==> src/rtl/irq_ctrl_pkg.sv <==
// Shared definitions for the 8-source interrupt controller: FSM states,
// source/ID sizing and the ID-to-one-hot helper.
package irq_ctrl_pkg;

  localparam int NUM_SRC = 8;
  localparam int ID_W    = 3;

  typedef enum logic [1:0] {
    ST_IDLE    = 2'd0,
    ST_REQ     = 2'd1,
    ST_SERVICE = 2'd2
  } state_t;

  function automatic logic [NUM_SRC-1:0] id2onehot(input logic [ID_W-1:0] id);
    return NUM_SRC'(1) << id;
  endfunction

endpackage

==> src/rtl/irq_ctrl8_prio_enc8.sv <==
// Combinational 8-to-3 priority encoder; the highest set index wins and
// valid flags that any request bit is set.
module prio_enc8
  import irq_ctrl_pkg::*;
(
  input  logic [NUM_SRC-1:0] req,
  output logic               valid,
  output logic [ID_W-1:0]    idx
);

  always_comb begin
    valid = |req;
    idx   = '0;
    // Ascending scan so the last (highest) set bit overwrites lower ones.
    for (int i = 0; i < NUM_SRC; i++) begin
      if (req[i]) idx = ID_W'(i);
    end
  end

endmodule

==> src/rtl/irq_ctrl8.sv <==
// Eight-source edge-triggered interrupt controller with mask register,
// fixed highest-index priority and an IDLE/REQ/SERVICE handshake FSM.
module irq_ctrl8
  import irq_ctrl_pkg::*;
(
  input  logic                clk,
  input  logic                reset_n,
  input  logic [NUM_SRC-1:0]  irq,
  input  logic                mask_we,
  input  logic [NUM_SRC-1:0]  mask_wdata,
  input  logic                int_ack,
  input  logic                eoi,
  output logic                int_req,
  output logic [ID_W-1:0]     int_id,
  output logic [NUM_SRC-1:0]  pending,
  output logic [NUM_SRC-1:0]  in_service,
  output logic [NUM_SRC-1:0]  mask
);

  state_t               state_q, state_d;
  logic [NUM_SRC-1:0]   irq_q;
  logic [NUM_SRC-1:0]   pending_q;
  logic [NUM_SRC-1:0]   in_service_q;
  logic [NUM_SRC-1:0]   mask_q;
  logic [ID_W-1:0]      int_id_q;

  logic [NUM_SRC-1:0]   rise;
  logic [NUM_SRC-1:0]   eligible;
  logic [NUM_SRC-1:0]   mask_eff;
  logic [NUM_SRC-1:0]   pend_clr;
  logic                 sel_vld;
  logic [ID_W-1:0]      sel_idx;
  logic                 ld_id;
  logic                 ack_fire;
  logic                 eoi_fire;

  assign rise     = irq & ~irq_q;
  assign eligible = pending_q & ~mask_q;
  // Mask as it will be after this edge, so a write cancels REQ immediately.
  assign mask_eff = mask_we ? mask_wdata : mask_q;
  assign pend_clr = ack_fire ? id2onehot(int_id_q) : '0;

  prio_enc8 u_prio (
    .req   (eligible),
    .valid (sel_vld),
    .idx   (sel_idx)
  );

  always_comb begin
    state_d  = state_q;
    ld_id    = 1'b0;
    ack_fire = 1'b0;
    eoi_fire = 1'b0;
    case (state_q)
      ST_IDLE: begin
        if (sel_vld) begin
          state_d = ST_REQ;
          ld_id   = 1'b1;
        end
      end
      ST_REQ: begin
        if (int_ack) begin
          state_d  = ST_SERVICE;
          ack_fire = 1'b1;
        end else if (mask_eff[int_id_q]) begin
          state_d = ST_IDLE;
        end
      end
      ST_SERVICE: begin
        if (eoi) begin
          state_d  = ST_IDLE;
          eoi_fire = 1'b1;
        end
      end
      default: state_d = ST_IDLE;
    endcase
  end

  always_ff @(posedge clk or negedge reset_n) begin
    if (!reset_n) state_q <= ST_IDLE;
    else          state_q <= state_d;
  end

  always_ff @(posedge clk or negedge reset_n) begin
    if (!reset_n) begin
      irq_q        <= '0;
      pending_q    <= '0;
      in_service_q <= '0;
      mask_q       <= '1;
      int_id_q     <= '0;
    end else begin
      irq_q <= irq;
      if (mask_we) mask_q <= mask_wdata;
      // A new edge is OR-ed in after the clear, so a simultaneous set wins.
      pending_q <= (pending_q & ~pend_clr) | rise;
      if (ld_id) int_id_q <= sel_idx;
      if (ack_fire)      in_service_q <= id2onehot(int_id_q);
      else if (eoi_fire) in_service_q <= '0;
    end
  end

  assign int_req    = (state_q == ST_REQ);
  assign int_id     = int_id_q;
  assign pending    = pending_q;
  assign in_service = in_service_q;
  assign mask       = mask_q;

endmodule

==> config.mk <==
export PLATFORM = ihp-sg13g2
export DESIGN_NAME = irq_ctrl8
export DESIGN_NICKNAME = d
export VERILOG_FILES = /design/src/rtl/irq_ctrl_pkg.sv /design/src/rtl/irq_ctrl8_prio_enc8.sv /design/src/rtl/irq_ctrl8.sv
export SDC_FILE = /design/constraint.sdc
export NUM_CORES = 1
export LEC_CHECK = 0
export BUFFER_PORTS_ARGS = -buffer_cell sg13g2_buf_2
export CAP_MARGIN = 40
export CORE_MARGIN = 24
export CORE_UTILIZATION = 55
export DETAILED_ROUTE_END_ITERATION = 12
export PLACE_DENSITY = 0.93
export REMOVE_ABC_BUFFERS = 1
export SYNTH_ARGS = -nofsm -noshare
export SYNTH_HDL_FRONTEND = slang
export SYNTH_HIERARCHICAL = 1
export SYNTH_SLANG_ARGS = --single-unit
export TNS_END_PERCENT = 20
==> constraint.sdc <==
create_clock -name clk -period 2.82 [get_ports clk]
set_input_delay 0.846 -clock clk [delete_from_list [all_inputs] [get_ports clk]]
set_output_delay 0.846 -clock clk [all_outputs]
set_load 0.01 [all_outputs]
Yosys cells after proc, flatten, opt, wreduce, memory -nomap -nowiden
Index checks and enable logic that the tools add are counted.
{ "totals": {"ff_bits": 37, "out_inout_bits": 28, "input_bits": 21, "wordCells": 48} }
{ "op_classes": {"mux": 24, "shifts": 1, "eq_ne": 5, "n_bitwise": 7, "n_lt_le_gt_ge": 1, "n_reduce_logical": 4} }
{ "op_table": {"columns": ["op", "count"], "rows": [
  ["$mux 8", 4],
  ["$and 8x8->8", 3],
  ["$not 8->8", 3],
  ["$mux 2", 6],
  ["$mux 3", 4],
  ["$mux 1", 8],
  ["$or 8x8->8", 1],
  ["$reduce_or 8->1", 1],
  ["$shl 1x3->8 const A", 1],
  ["$pmux 2 s3", 1],
  ["$lt 3x4->1 const B", 1],
  ["$ne 2x2->1 const B", 2],
  ["$bmux 1 s3", 1],
  ["$ne 3x2->1 const B", 1],
  ["$reduce_and 3->1", 1],
  ["$eq 2x1->1 const B", 1],
  ["$eq 2x2->1 const B", 1],
  ["$logic_not 2->1", 1],
  ["$reduce_bool 2->1", 1]
]} }

Depth between registers and ports, before layout
Gate-level depths: netlist of the first run.
{ "depth": {"depth_word": 9, "mapped_depth": 7, "mapped_depth_nobuf": 7} }

By module
The synthesis of the first run kept the hierarchy.
{ "by_module_without_submodules": {"columns": ["mod", "area_per_inst_um2", "seq_area_each_um2", "n_inst", "cells_each"], "rows": [
  ["irq_ctrl8", 2874.0, 1812.6, 1, 142],
  ["prio_enc8", 114.3, 0.0, 1, 12]
]} }

Least setup slack after synthesis of the first run
OpenSTA, ideal clock, no wires.
{ "synth_timing": {"path_type": "input to register", "start": "input port mask_we", "end": "register state_q[0]", "arrival_ns": 1.413, "t_required_ns": 2.702, "path_buffers": 2, "setup_ns": 0.118, "path_slack_ns": 1.289, "stages": 6, "path_cell_list": "buf_16 > buf_16 > o21ai_1 > mux4_1 > and3_1 > or3_1"} }
{ "synth_via": {"elab_chain_len": 5} }
{ "synth_lines": {"columns": ["element", "line", "rtl"], "rows": [
  ["start, declared", "irq_ctrl8.sv:9", "input logic mask_we,"],
  ["$mux 8", null, null],
  ["$bmux 1 s3", "irq_ctrl8.sv:65", "end else if (mask_eff[int_id_q]) begin"],
  ["$mux 1 (not written as such)", "irq_ctrl8.sv:65", null],
  ["$ne 3x2->1 (no source line)", null, null],
  ["$reduce_and 3->1 (no source line)", null, null],
  ["end signal, assigned", "irq_ctrl8.sv:81", "else state_q <= state_d;"],
  ["end, declared", "irq_ctrl8.sv:20", "state_t state_q, state_d;"]
]} }
Every way passes these cells. The select of a mux whose other input is x is not followed.
A chain may end at the register's enable or synchronous reset.

Worst setup path after layout of the first run
Ends and elaborated chain as after synthesis.

==> flow_summary.yaml, run 1 <==
worst_setup_path:
  cp_data_required_time_ns: 2.93
  rr_endpoint: "int_id[2]"
  crit_fanout: 8
  rr_worst_depth: 7
  worstSetupPathType: "in -> reg"
  critPathLaunch: "mask_we"
  end_kind: "flip-flop"
  r2r_start: "pending[4]"
  cp-start-kind: "input port"
  rrSetupSlack_ns: 1.65
  crit_arrival_ns: 1.64
grt:
  grt_pass1_vias: 1352
  track_usage: 0.0592
  grt_pass1_wl_mm: 9.14
  grt_overflow: 0
  antenna_found_initial: 0
  grt_max_degree: 9
cells_and_area:
  fin_util: 0.700
  fill_cells: 223
  nets: 236
  seq_area_um2: 1810
  design_area_um2: 3500
  drive_above_1_share: 0.287
  multi_input_area_um2: 934
  diodes: 0
  syn_to_final_growth_pct: 17.1
timing:
  maxSlewViolCount: 0
  fin_tns_setup_ns: 0
  hold_viol_final: 0
  worst_slew_pin_slew_ns: 0.346
  fin_crit_ns: 1.53
  fmax_mhz: 653
  finalCritPeriodShare: 0.543
  drv_fanout: 0
  setup_viol: 0
  finalWorstSetupSlack_ns: 1.29
  slew_headroom: 0.862
  whs_ns: 0.257
  clock_skew_ns: 0.00370
  rsz0062_at_grt: "false"
floorplanning:
  dieArea_um2: 14800
  die_x_um: 122
  core_region_area_um2: 5000
  ios: 49
  die_h_um: 122
  tap_cells: 0
  start_util: 0.598
  std_cell_rows: 18
cts:
  cts_max_level: 3
  cts_setup_buffers: 0
  cts_tree: "built"
  cts-buffers-inserted: 9
  cts_root_buf: "buf_4"
  clkLatencyLatePin_ns: 0.22
  clk_pin_slew_worst_paths_ns: 0.04
  ctsResizeCount: 0
  cts.sink_count: 37
  cts_max_path_buffers: 2
  ctsHoldBuffers: 0
placement:
  pre_cts_slack_ns: 1.10
  hpwl_mm: 4.71
  post_dp_cell_area_um2: 3350
  portBuffers: 48
  place_congestion: 0.564
logic_synthesis:
  synth_comb_area_leader: "simple AND/OR/NAND/NOR gates"
  yosysMostFrequentCell: "dfrbpq_1"
  syn_area_um2: 2990
  synth_compound_area_frac: 0.106
  synthSimpleGateAreaFrac: 0.163
  syn_avg_cell_area_um2: 19.4
  synth-seq-cells: 37
  synth.area.mux_share: 0.0437
  synth_xor_xnor_area_share: 0
  yosysSeqAreaShare: 0.607
  synth_top_area_share: 0.607
  netlist_instances: 154
  yosysTopAreaCell: "dfrbpq_1"
  ys.flop_type: "dfrbpq_1"
  synth_area_leaders: "dfrbpq_1 (61%), o21ai_1 (8.8%), nand2b_1 (4.6%)"
  synthTopCellsByCount: "dfrbpq_1 (37), o21ai_1 (29), inv_1 (19), nand2b_1 (15), nand2_1 (9)"
  ys_warn_count: 4
  synth_cell_types: 28
min_path:
  worstHoldStart: "irq_q[6]"
  hp-class: "reg -> reg"
  holdPathStages: 1
  min_to: "pending[6]"
detailed_routing:
  drc: 0
  drt_iter0_markers: 85
  viasPerCell: 5.80
  final_antenna_net_count: 0
  num_vias: 1252
  routed_wl_mm: 6.00
  drtPass1Iterations: 4
  wire_per_inst_um: 27.8
pwr:
  p_per_area_nw_per_um2: 426
  ir_drop_uv: 2730
  p_leak_nw: 118
run_status:
  status: "complete, no violations"
flow_run:
  max-cap-violations: 0
[cell families after synthesis]
| kind of cell | after synthesis |
|---|---|
| compound gates | 34 |
| buf+inv | 26 |
| flops | 37 |
| mux | 5 |
| simple gates | 52 |
[placed cells by master, fill, tap and decap left out]
| cell | n |
|---|---|
| and3_1 | 1 |
| nor3_1 | 4 |
| nor4_1 | 2 |
| a21o_1 | 2 |
| mux4_1 | 2 |
| nand3_1 | 1 |
| inv_1 | 22 |
| or4_1 | 1 |
| nand2b_1 | 15 |
| or3_2 | 1 |
| buf_2 | 48 |
| o21ai_1 | 29 |
| nor3_2 | 1 |
| nand2_1 | 9 |
| or3_1 | 1 |
| buf_1 | 9 |
| nor2b_1 | 1 |
| nor2b_2 | 2 |
| a22oi_1 | 1 |
| and2_1 | 7 |
| dfrbpq_1 | 37 |
| mux2_1 | 3 |
| a21oi_1 | 2 |
| or2_2 | 1 |
| or2_1 | 1 |
| nor2_1 | 4 |
| buf_4 | 9 |
[through the flow]
stage                     std cells  total power, mW
final                           216             1.49
after detailed placement        204             1.27
after CTS                       216             1.50
after global routing            216             1.57
after floorplan                 147             1.10
after global placement          204             1.26
[flip-flops by register name, indices dropped and copies added (netlist names)]
| name | cells |
|---|---|
| in_service | 8 |
| irq_q | 8 |
| mask | 8 |
| pending | 8 |
| int_id | 3 |
| state_q | 2 |
[layout make-up]
| class | instances | area share |
|---|---|---|
| sequential | 37 | 0.518 |
| multi-input combinational | 91 | 0.267 |
| timing repair buffer | 57 | 0.143 |
| clock buffer | 9 | 0.0373 |
| inverter | 19 | 0.0296 |
| clock inverter | 3 | 0.00467 |
[critical path, cell delays in order]
cell      delay, ns
buf_2          0.09
buf_1          0.16
nand2b_1       0.10
o21ai_1        0.07
mux4_1         0.20
and3_1         0.12
or3_1          0.07
[routing by layer]
layer / wire length, um / GRT usage / up-vias / part of all wire
Metal5: 0 / 0 / - / 0
Metal1: - / - / 662 / -
Metal4: 95 / 0 / 0 / 0.016
Metal2: 3110 / 0.145 / 568 / 0.52
Metal3: 2790 / 0.0972 / 22 / 0.46
[worst max-delay path by stage]
stage	endpoint	slack, ns	cells past startpoint
CTS	int_req	1.28	2
finish	state_q[0]	1.29	7
detailed placement	state_q[0]	1.10	7
floorplan	state_q[0]	1.37	5
global route	int_req	1.23	2
global placement	state_q[0]	1.11	6
[report_power, final]
group	internal, mW	switching (mW)	total, mW
Combinational	0.177	0.189	0.366
Sequential	0.840	0.0517	0.892
Clock	0.120	0.113	0.233
(Power assumes the default switching activity.)
==> run 2: changes to the inputs <==
--- a/config.mk
+++ b/config.mk
@@ -5,12 +5,13 @@
 export SDC_FILE = /design/constraint.sdc
 export NUM_CORES = 1
 export LEC_CHECK = 0
+export ABC_AREA = 1
 export BUFFER_PORTS_ARGS = -buffer_cell sg13g2_buf_2
 export CAP_MARGIN = 40
 export CORE_MARGIN = 24
-export CORE_UTILIZATION = 55
+export CORE_UTILIZATION = 53
 export DETAILED_ROUTE_END_ITERATION = 12
-export PLACE_DENSITY = 0.93
+export PLACE_DENSITY = 0.89
 export REMOVE_ABC_BUFFERS = 1
 export SYNTH_ARGS = -nofsm -noshare
 export SYNTH_HDL_FRONTEND = slang
==> constraint.sdc (replaced) <==
create_clock -name clk -period 1.5 [get_ports clk]
set_input_delay 0.45 -clock clk [delete_from_list [all_inputs] [get_ports clk]]
set_output_delay 0.45 -clock clk [all_outputs]
set_load 0.01 [all_outputs]
==> run 2 against run 1 <==
Net effect:
- via count rose by 9.0%
- sequential share of layout area decreased by 3.0 points
- clock power rose by 90%
- critical path type is now reg -> reg
- highest routed layer unchanged
- critical path depth unchanged
- clock skew is 0.0014 ns higher
- largest power group unchanged
- critical endpoint is now int_id[0]
==> flow_summary.yaml, run 2 <==
floorplanning:
  start_util: 0.567
  die_x_um: 125
  die_h_um: 125
  core_region_area_um2: 5520
  tap_cells: 0
  dieArea_um2: 15600
  ios: 49
  std_cell_rows: 19
cells_and_area:
  syn_to_final_growth_pct: 18.6
  diodes: 0
  nets: 284
  fill_cells: 289
  drive_above_1_share: 0.330
  fin_util: 0.673
  final_cell_mix: "buf_2 (49), inv_1 (48), nand2_1 (42)"
  seq_area_um2: 1810
  layout.cells.most_common: "buf_2"
  design_area_um2: 3710
  multi_input_area_um2: 978
timing:
  whs_ns: 0.260
  fin_tns_setup_ns: 0
  maxSlewViolCount: 0
  drv_fanout: 0
  fmax_mhz: 909
  slew_headroom: 0.886
  hold_viol_final: 0
  finalCritPeriodShare: 0.733
  fin_crit_ns: 1.10
  rsz0062_at_grt: "false"
  worst_slew_pin_slew_ns: 0.286
  clock_skew_ns: 0.00515
  setup_viol: 0
detailed_routing:
  wire_per_inst_um: 24.0
  drt_iter0_markers: 64
  wl_metal2_mm: 3.38
  final_antenna_net_count: 0
  wl_metal3_mm: 2.88
  viasPerCell: 5.17
  drc: 0
  routed_wl_mm: 6.34
  wl_metal4_um: 78
  num_vias: 1365
  drtPass1Iterations: 4
worst_setup_path:
  rr_worst_depth: 7
  cp_data_required_time_ns: 1.60
  cp_num_buf_inv: 1
  path_depth: 7
  crit_chain: "nand2_1 > inv_1 > nor2_2 > nand2_2 > nand2b_1 > nand3b_1 > mux2_1"
  slowest_stage: "nand3b_1"
  worstSetupPathType: "reg -> reg"
  crit_arrival_ns: 1.20
  crit_fanout: 6
  slowest_delay_ns: 0.26
  cp-start-kind: "flip-flop"
  end_kind: "flip-flop"
  crit_family: "simple AND/OR/NAND/NOR gates"
logic_synthesis:
  synth_compound_area_frac: 0.0730
  synth_xor_xnor_area_share: 0
  yosysMostFrequentCell: "inv_1"
  synth.area.mux_share: 0.00580
  ys_warn_count: 4
  syn_avg_cell_area_um2: 15.7
  ys.flop_type: "dfrbpq_1"
  synth-seq-cells: 37
  syn_area_um2: 3130
  yosysTopAreaCell: "dfrbpq_1"
  synthSimpleGateAreaFrac: 0.234
  synthTopCellsByCount: "inv_1 (45), nand2_1 (42), dfrbpq_1 (37), o21ai_1 (19), nand2_2 (14)"
  netlist_instances: 199
  synth_area_leaders: "dfrbpq_1 (58%), nand2_1 (9.7%), inv_1 (7.8%)"
  synth_top_area_share: 0.579
  synth_comb_area_leader: "simple AND/OR/NAND/NOR gates"
  yosysSeqAreaShare: 0.579
  synth_cell_types: 21
pwr:
  p_leak_nw: 133
  p_per_area_nw_per_um2: 763
  intPower_mw: 2.10
  p_comb_frac: 0.247
  clock_power_share: 0.156
  ir_drop_uv: 11800
  swShare: 0.257
  power_frac_seq: 0.597
  p_sw_uw: 729
cts:
  clk_pin_slew_worst_paths_ns: 0.04
  cts_root_buf: "buf_4"
  ctsHoldBuffers: 0
  cts_max_level: 3
  cts_max_path_buffers: 2
  cts_tree: "built"
  ctsResizeCount: 0
  clkLatencyLatePin_ns: 0.22
  cts.sink_count: 37
  cts-buffers-inserted: 9
  cts_setup_buffers: 0
placement:
  portBuffers: 48
  place_congestion: 0.519
  post_dp_cell_area_um2: 3560
  hpwl_mm: 5.27
grt:
  grt_pass1_vias: 1447
  track_usage: 0.0600
  grt_max_degree: 9
  grt_overflow: 0
  antenna_found_initial: 0
  grt_pass1_wl_mm: 9.95
run_status:
  status: "complete, no violations"
min_path:
  holdPathStages: 1
  hp-class: "reg -> reg"
flow_run:
  max-cap-violations: 0
run 2: cell count changes in the layout (fill, tap and decap cells not counted), sizes merged, moves of 2 or more:
cell and change:
nor2 +11, nand3 +3, a21o -2, and2 -7, mux2 -2, mux4 -2, o21ai -10, or2 -2
a21oi +3, or3 -2, inv +30, nand2b -11, nand2 +47, nor3 -4
run 2: cells by family (layout without fill, tap and decap cells):
| kind of cell | Yosys count | in the layout |
|---|---|---|
| DFF | 37 | 37 |
| AOI/OAI and AO/OA | 24 | 24 |
| muxes | 1 | 1 |
| buffers and inverters | 52 | 117 |
| and+or+nand+nor | 85 | 85 |
run 2: path summary, 6_finish.rpt:
path / end / start / slack (ns)
worst min-delay path: pending[0] / irq_q[0] / 0.26
worst max register to register: int_id[0] / mask[6] / 0.40
worst max-delay path: int_id[0] / mask[6] / 0.40
max in group asynchronous: irq_q[5] / reset_n / 0.74
worst min register to register: pending[0] / irq_q[0] / 0.26
min in group asynchronous: int_id[2] / reset_n / 0.47
run 2: power by group through the flow:
stage	combinational (mW)	clock, mW	sequential, mW
floorplan	0.374	0	1.72
global placement	0.693	0	1.69
detailed placement	0.709	0	1.70
CTS	0.713	0.460	1.69
global route	0.789	0.494	1.71
finish	0.700	0.442	1.69
run 2: metrics by stage:
step | std cells | power, mW | setup WS, ns
final | 264 | 2.83 | 0.400
after detailed placement | 252 | 2.41 | 0.265
after global routing | 264 | 2.99 | 0.282
after floorplan | 196 | 2.09 | 0.537
after global placement | 252 | 2.39 | 0.295
after CTS | 264 | 2.86 | 0.401
run 2: final cells by class:
class / instances / share of cell area
clock buffers: 9 / 0.0352
inverters: 49 / 0.0748
repair buffers: 56 / 0.133
clock inverters: 3 / 0.00440
multi-input cells: 110 / 0.264
flip-flops and latches: 37 / 0.489
run 2: worst register-to-register path: stages (launching register included):
cell	delay (ns)
dfrbpq_1	0.21
nand2_1	0.08
inv_1	0.06
nor2_2	0.06
nand2_2	0.04
nand2b_1	0.07
nand3b_1	0.26
mux2_1	0.20
run 2: per-layer routing:
layer / vias up / share of wire / global-route usage
Metal1: 744 / - / -
Metal2: 607 / 0.53 / 0.149
Metal3: 14 / 0.45 / 0.0965
Metal4: 0 / 0.012 / 0
Metal5: - / 0 / 0
